File: config.mk
export PLATFORM = ihp-sg13g2
export DESIGN_NAME = serial_subtractor
export DESIGN_NICKNAME = d
export VERILOG_FILES = /design/src/rtl/serial_subtractor_pkg.sv /design/src/rtl/full_subtractor.sv /design/src/rtl/serial_subtractor.sv
export SDC_FILE = /design/constraint.sdc
export NUM_CORES = 1
export LEC_CHECK = 0
export BUFFER_PORTS_ARGS = -buffer_cell sg13g2_buf_2
export CAP_MARGIN = 10
export CORE_MARGIN = 17
export CORE_UTILIZATION = 55
export CTS_CLUSTER_SIZE = 5
export DETAILED_ROUTE_END_ITERATION = 6
export PLACE_DENSITY = 0.77
export SLEW_MARGIN = 20
export SYNTH_ARGS = -nofsm -noshare
export SYNTH_HDL_FRONTEND = slang
export SYNTH_SLANG_ARGS = --single-unit
File: constraint.sdc
create_clock -name clk -period 1.2 [get_ports clk]
set_clock_uncertainty 0.05 [all_clocks]
set_input_delay 0.06 -clock clk [delete_from_list [all_inputs] [get_ports clk]]
set_output_delay 0.06 -clock clk [all_outputs]
set_load 0.05 [all_outputs]
File: src/rtl/serial_subtractor_pkg.sv
// Shared definitions for the bit-serial subtractor: FSM state encoding and default width.
package serial_subtractor_pkg;

  typedef enum logic [1:0] {
    StIdle  = 2'd0,
    StShift = 2'd1,
    StDone  = 2'd2
  } state_e;

  localparam int unsigned DefaultWidth = 8;

endpackage

File: src/rtl/full_subtractor.sv
// One-bit full subtractor cell: d = x - y - bin, with borrow out.
module full_subtractor (
  input  logic x,
  input  logic y,
  input  logic bin,
  output logic d,
  output logic bout
);

  assign d    = x ^ y ^ bin;
  assign bout = (~x & y) | (~(x ^ y) & bin);

endmodule

File: src/rtl/serial_subtractor.sv
// Bit-serial unsigned subtractor: one full-subtractor cell reused LSB-first over WIDTH cycles.
module serial_subtractor
  import serial_subtractor_pkg::*;
#(
  parameter int unsigned WIDTH = DefaultWidth
) (
  input  logic             clk,
  input  logic             rst_n,
  input  logic             start,
  input  logic [WIDTH-1:0] a,
  input  logic [WIDTH-1:0] b,
  output logic             busy,
  output logic             done,
  output logic [WIDTH-1:0] diff,
  output logic             borrow
);

  localparam int unsigned CntW = $clog2(WIDTH);
  localparam logic [CntW-1:0] LastBit = CntW'(WIDTH - 1);

  state_e           state;
  logic [WIDTH-1:0] ra;
  logic [WIDTH-1:0] rb;
  logic [WIDTH-1:0] rd;
  logic             br;
  logic [CntW-1:0]  cnt;

  logic cell_d;
  logic cell_bout;

  full_subtractor u_cell (
    .x    (ra[0]),
    .y    (rb[0]),
    .bin  (br),
    .d    (cell_d),
    .bout (cell_bout)
  );

  // rd[0] only ever holds the cleared seed bit; it falls off the end on the final shift.
  logic unused_rd_lsb;
  assign unused_rd_lsb = rd[0];

  always_ff @(posedge clk or negedge rst_n) begin
    if (!rst_n) begin
      state  <= StIdle;
      ra     <= '0;
      rb     <= '0;
      rd     <= '0;
      br     <= 1'b0;
      cnt    <= '0;
      busy   <= 1'b0;
      done   <= 1'b0;
      diff   <= '0;
      borrow <= 1'b0;
    end else begin
      unique case (state)
        StIdle, StDone: begin
          done <= 1'b0;
          if (start) begin
            ra    <= a;
            rb    <= b;
            rd    <= '0;
            br    <= 1'b0;
            cnt   <= '0;
            busy  <= 1'b1;
            state <= StShift;
          end else begin
            busy  <= 1'b0;
            state <= StIdle;
          end
        end
        StShift: begin
          ra  <= ra >> 1;
          rb  <= rb >> 1;
          rd  <= {cell_d, rd[WIDTH-1:1]};
          br  <= cell_bout;
          cnt <= cnt + CntW'(1);
          if (cnt == LastBit) begin
            diff   <= {cell_d, rd[WIDTH-1:1]};
            borrow <= cell_bout;
            done   <= 1'b1;
            busy   <= 1'b0;
            state  <= StDone;
          end
        end
        default: begin
          busy  <= 1'b0;
          done  <= 1'b0;
          state <= StIdle;
        end
      endcase
    end
  end

endmodule
* After elaboration in Yosys (flattened, before gate mapping)
Cells that the tools add are included.
Storage, ports and cells: word-level logic and storage cells 46, register bits 41
Operators by class: equal/unequal tests 5, bitwise gates (word level) 7, add/subtract/negate cells 1, reduce and logical (&&, ||, !) cells 5, mux-type cells 18
Operator list (count):
- one-hot mux 8 bit (2 select lines) | 3
- two-way mux 8 bit | 3
- two-way mux 1 bit | 6
- one-hot mux 3 bit (2 select lines) | 1
- inequality test 2 bit, second input constant | 2
- one-hot mux 1 bit (2 select lines) | 2
- one-hot mux 2 bit (2 select lines) | 1
- AND reduction 2 bit | 2
- adder 3 x 1 -> 3 bit, second input constant | 1
- == test 3 bit, second input constant | 1
- two-way mux 3 bit | 1
- bitwise AND 1 bit | 2
- == test 2 x 1 -> 1 bit, second input constant | 1
- == test 2 bit, second input constant | 1
- logical NOT 2 bit | 1
- two-way mux 2 bit | 1
- inverter 1 bit | 2
- nonzero test 2 bit | 1
- OR reduction 2 bit | 1
- XOR 1 bit | 2
- bitwise OR 1 bit | 1

* Depth between registers and ports, before layout
word-level depth 5, gate-level depth with buffers 5, gate-level depth less buffers 4

* Hierarchy
Synthesis repeated with hierarchy kept, for this count alone.
Unflattened totals: cell total of the unflattened synthesis 130, area, all modules 3117.1 µm²
Modules (own cells, without submodules):
- serial_subtractor | area an instance 3064.5 µm², cells each 125, times used 1, sequential area each 1861.6 µm²
- full_subtractor | area an instance 52.6 µm², cells each 5, times used 1, sequential area each 0.0 µm²

* Worst setup path after synthesis
OpenSTA, ideal clock, no wires.
kind register to register, start point reg state[0], end point reg borrow, buffers on the path 0, cell stages (with the launch flop) 5, path slack 123 ps, arrival 904 ps, data required time 1027 ps, path through dfrbpq_1 > nor2b_2 > nand2_2 > inv_4 > mux2_1
On the way: longest elaborated chain between the ends 2
Ends and longest elaborated chain:
- from (decl) | RTL line serial_subtractor.sv:21 | state_e state;
- from (signal assigned) | RTL line serial_subtractor.sv:45 | state <= StIdle;
- from (signal assigned) | RTL line serial_subtractor.sv:66 | state <= StShift;
- from (signal assigned) | RTL line serial_subtractor.sv:69 | state <= StIdle;
- == test 2 x 1 -> 1 bit | RTL line serial_subtractor.sv:56 | unique case (state)
- AND reduction 2 bit (no line)
- to (signal assigned) | RTL line serial_subtractor.sv:80 | borrow <= cell_bout;
- to (decl) | RTL line serial_subtractor.sv:15 | output logic borrow
No other way between the ends. A chain may end at the register's enable or synchronous reset.

* Worst setup path in the final report
start point reg state[0], end point reg rb[1]
On the way: longest elaborated chain between the ends 4, elaborated cells between the ends (all ways) 8, those cells by class eq/ne: 3; mux: 1; reduce/logical: 4
Ends and longest elaborated chain:
- == test 2 bit / logical NOT 2 bit (equally long branches) | RTL line serial_subtractor.sv:56
- OR reduction 2 bit | RTL line serial_subtractor.sv:56
- inequality test 2 bit (no line) / nonzero test 2 bit (equally long branches)
- AND reduction 2 bit (no line)
- to (signal assigned) | RTL line serial_subtractor.sv:74 | rb <= rb >> 1;
- to (decl) | RTL line serial_subtractor.sv:23 | logic [WIDTH-1:0] rb;
Several ways; a longest one is shown, not always the timed one.

==> results.md <==
* Total number of vias at 1097
* Fin Setup TNS at 0 ps
* TritonCTS Buffers at 9
* Reg2Reg Depth at 3
* Worst-case clock buffer depth at 2
* Seq. cell area at 1860 um2
* Synthesized area at 3100 um2
* DRT Wirelength at 4690 um
* Rows at 19
* RSZ-0062 raised after global routing: false
* Post-CTS Resized at 0
* Gpl congestion at 0.480
* Crit path launch: state[0]$_DFFE_PN0P_
* Postcts setup bufs at 0
* Largest family of logic cells by synthesized area: multiplexers
* Worst-Margin Slew at 347 ps
* Post-layout utilization of the core at 66.4%
* Compound-Gate Fraction of Synth Area at 5.68%
* Ratio of cells with drive above 1 in the final layout at 24.0%
* Tap cells at 0
* Status: completed
* DRC viols at 0
* Final Net Count at 202
* Cell mode on critical path: mux2_1
* Height of the die at 109 um
* Reg-to-reg endpoint: rb[1]$_DFFE_PN0P_
* Syn nets at 150
* Total Die Area at 11900 um2
* Worst slew margin relative to its limit at 86.1%
* Worst-path clk slew at 40 ps
* Max Transition Viols Final at 0
* Initial antenna violation count at 0
* Synth top area share at 60.1%
* Final hold slack at 26.6 ps
* Vias in the first global route at 1225
* IO Pins at 30
* XOR/XNOR share of the synthesized area at 0.937%
* Grt ovf at 0
* Slowest stage cell, crit path: nor2b_1
* Internal reg-to-reg setup slack at 190 ps
* Setup violations, final at 0
* Min Tclk post-route at 1010 ps
* Worst Setup End Kind: flop
* Post-synthesis simple-gate area fraction at 6.91%
* Multi-input logic area at 1090 um2
* Max-capacitance violation count at 0
* GRT Total Usage at 6.02%
* Largest stage delay on the critical path at 290 ps
* Final hold viol count at 0
* Area Overhead vs Synth at 14.5%
* Top post-synthesis cells by area: dfrbpq_1, mux2_1, o21ai_1
* Maximum vdd drop at 6920 uV
* Setup crit start kind: flop
* Mux contribution to synthesized area at 21.7%
* Reg-to-reg startpoint: state[0]$_DFFE_PN0P_
* N_diodes at 0
* FF+latch count, synth at 38
* Hold crit path type: in -> async
* Leak at 136 nW
* Vias/cell at 5.99
* Starting Density at 58.0%
* Port Buf Inserts at 29
* CP top delay family: multiplexers
* Final ANT Viol Nets at 0
* Die W at 109 um
* Gate Count Post-Synth at 131
* Synth warn at 1
* Data required, critical path at 1260 ps
* Fillers at 247
* Buffers & Inverters on Critical Path at 0
* Top-count cell post-synth: dfrbpq_1
* Clock root cell: buf_4
* Max-fanout violation count at 0
* Cell variety after synth at 24
* Synth top cells by count: dfrbpq_1, mux2_1, o21ai_1, nand2_1, nand3_1
* Dpl hpwl at 3580 um
* H-tree levels at 3
* Pre-antenna DRT Iters at 4
* Max Freq at 989 MHz
* Worst skew pair latency at 220 ps
* CP Class: reg -> reg
* Largest net degree at the start of global routing at 9
* Routed WL per cell at 25.6 um
* Syn Area/Cell at 23.7 um2
* Critical path arrival at 1070 ps
* Most common flop cell mapped by yosys: dfrbpq_1
* CTS tree: done
* Core Area at 5340 um2
* WP depth at 3
* PwrDens at 1330 nW/um2
* Final worst-path cycle share at 84.2%
* Cell chain of the critical path: nor2b_1, mux2_1, mux2_1
* First-pass GRT wire length at 7860 um
* Crit-path max FO at 6
* Sequential area share after synthesis at 60.1%
* Dominant cell type by area after synthesis: dfrbpq_1
* Iter 0 DRT Violations at 49
* TritonCTS Sinks at 38
* Worst setup path end: rb[1]$_DFFE_PN0P_
per-layer routing:
metal	part of all wire [%]	vias up	global-route usage (%)	wire length, um
Metal1	-	593	-	-
Metal2	55	500	16.3	2580
Metal3	44	4	8.79	2080
Metal4	0.55	0	0	26
Metal5	0	-	0	0
power breakdown:
| group | total [W] | internal [W] | switching [W] |
|---|---|---|---|
| clock | 0.000564 | 0.000280 | 0.000284 |
| sequential | 0.00267 | 0.00246 | 0.000207 |
| combinational | 0.00147 | 0.000715 | 0.000754 |
| total | 0.00470 | 0.00346 | 0.00125 |
per-stage QoR:
| step | worst slack (ps) | cells | total power, W | cell area, um2 |
|---|---|---|---|---|
| finish | 189 | 183 | 0.00470 | 3550 |
| detailed placement | 179 | 170 | 0.00416 | 3370 |
| floorplan | 123 | 131 | 0.00382 | 3100 |
| global placement | 242 | 170 | 0.00410 | 3370 |
| global route | 100 | 183 | 0.00494 | 3550 |
| CTS | 160 | 183 | 0.00473 | 3550 |
cell usage in the layout (no fill, tap or decap), drive strengths merged:
cell type	n
dlygate4sd3	2
nand2b	2
o21ai	14
nor2	1
xor2	1
a21oi	4
nand3	6
dfrbpq	38
or3	1
and3	2
xnor2	1
mux2	37
buf	54
a21o	1
nand2	9
nor2b	2
inv	8
registers in the layout, indices dropped and copies added (netlist names):
signal  cells
ra          8
diff        8
cnt         3
rd          7
done        1
borrow      1
rb          8
state       1
br          1
worst min-delay path by stage:
| stage | start | endpoint | slack [ps] |
|---|---|---|---|
| floorplan | rst_n | borrow$_DFFE_PN0P_ | 110 |
| global placement | a[7] | ra[7]$_DFFE_PN0P_ | 190 |
| detailed placement | a[7] | ra[7]$_DFFE_PN0P_ | 190 |
| CTS | rst_n | ra[3]$_DFFE_PN0P_ | 30 |
| global route | rst_n | ra[2]$_DFFE_PN0P_ | 20 |
| finish | rst_n | ra[2]$_DFFE_PN0P_ | 30 |
repair_timing:
action / CTS / global route
hold buffers: 2 / 0
hold endpoints to repair: 2 / 0
endpoints found under the setup margin: 0 / 0
cell type report:
cell class / count / share of cell area (%)
clock buffers: 9 / 3.68
inverters: 6 / 1.07
repair buffers: 47 / 11.7
clock inverters: 2 / 0.307
flip-flops and latches: 38 / 52.5
multi-input cells: 81 / 30.7
kinds of logic (layout without fill, tap and decap cells):
| family | after synthesis | in the layout |
|---|---|---|
| compound gates | 19 | 19 |
| xor+xnor | 2 | 2 |
| buf+inv | 12 | 64 |
| flops | 38 | 38 |
| mux | 37 | 37 |
| simple gates | 23 | 23 |
No activity file was read; power rests on OpenSTA's default activity.
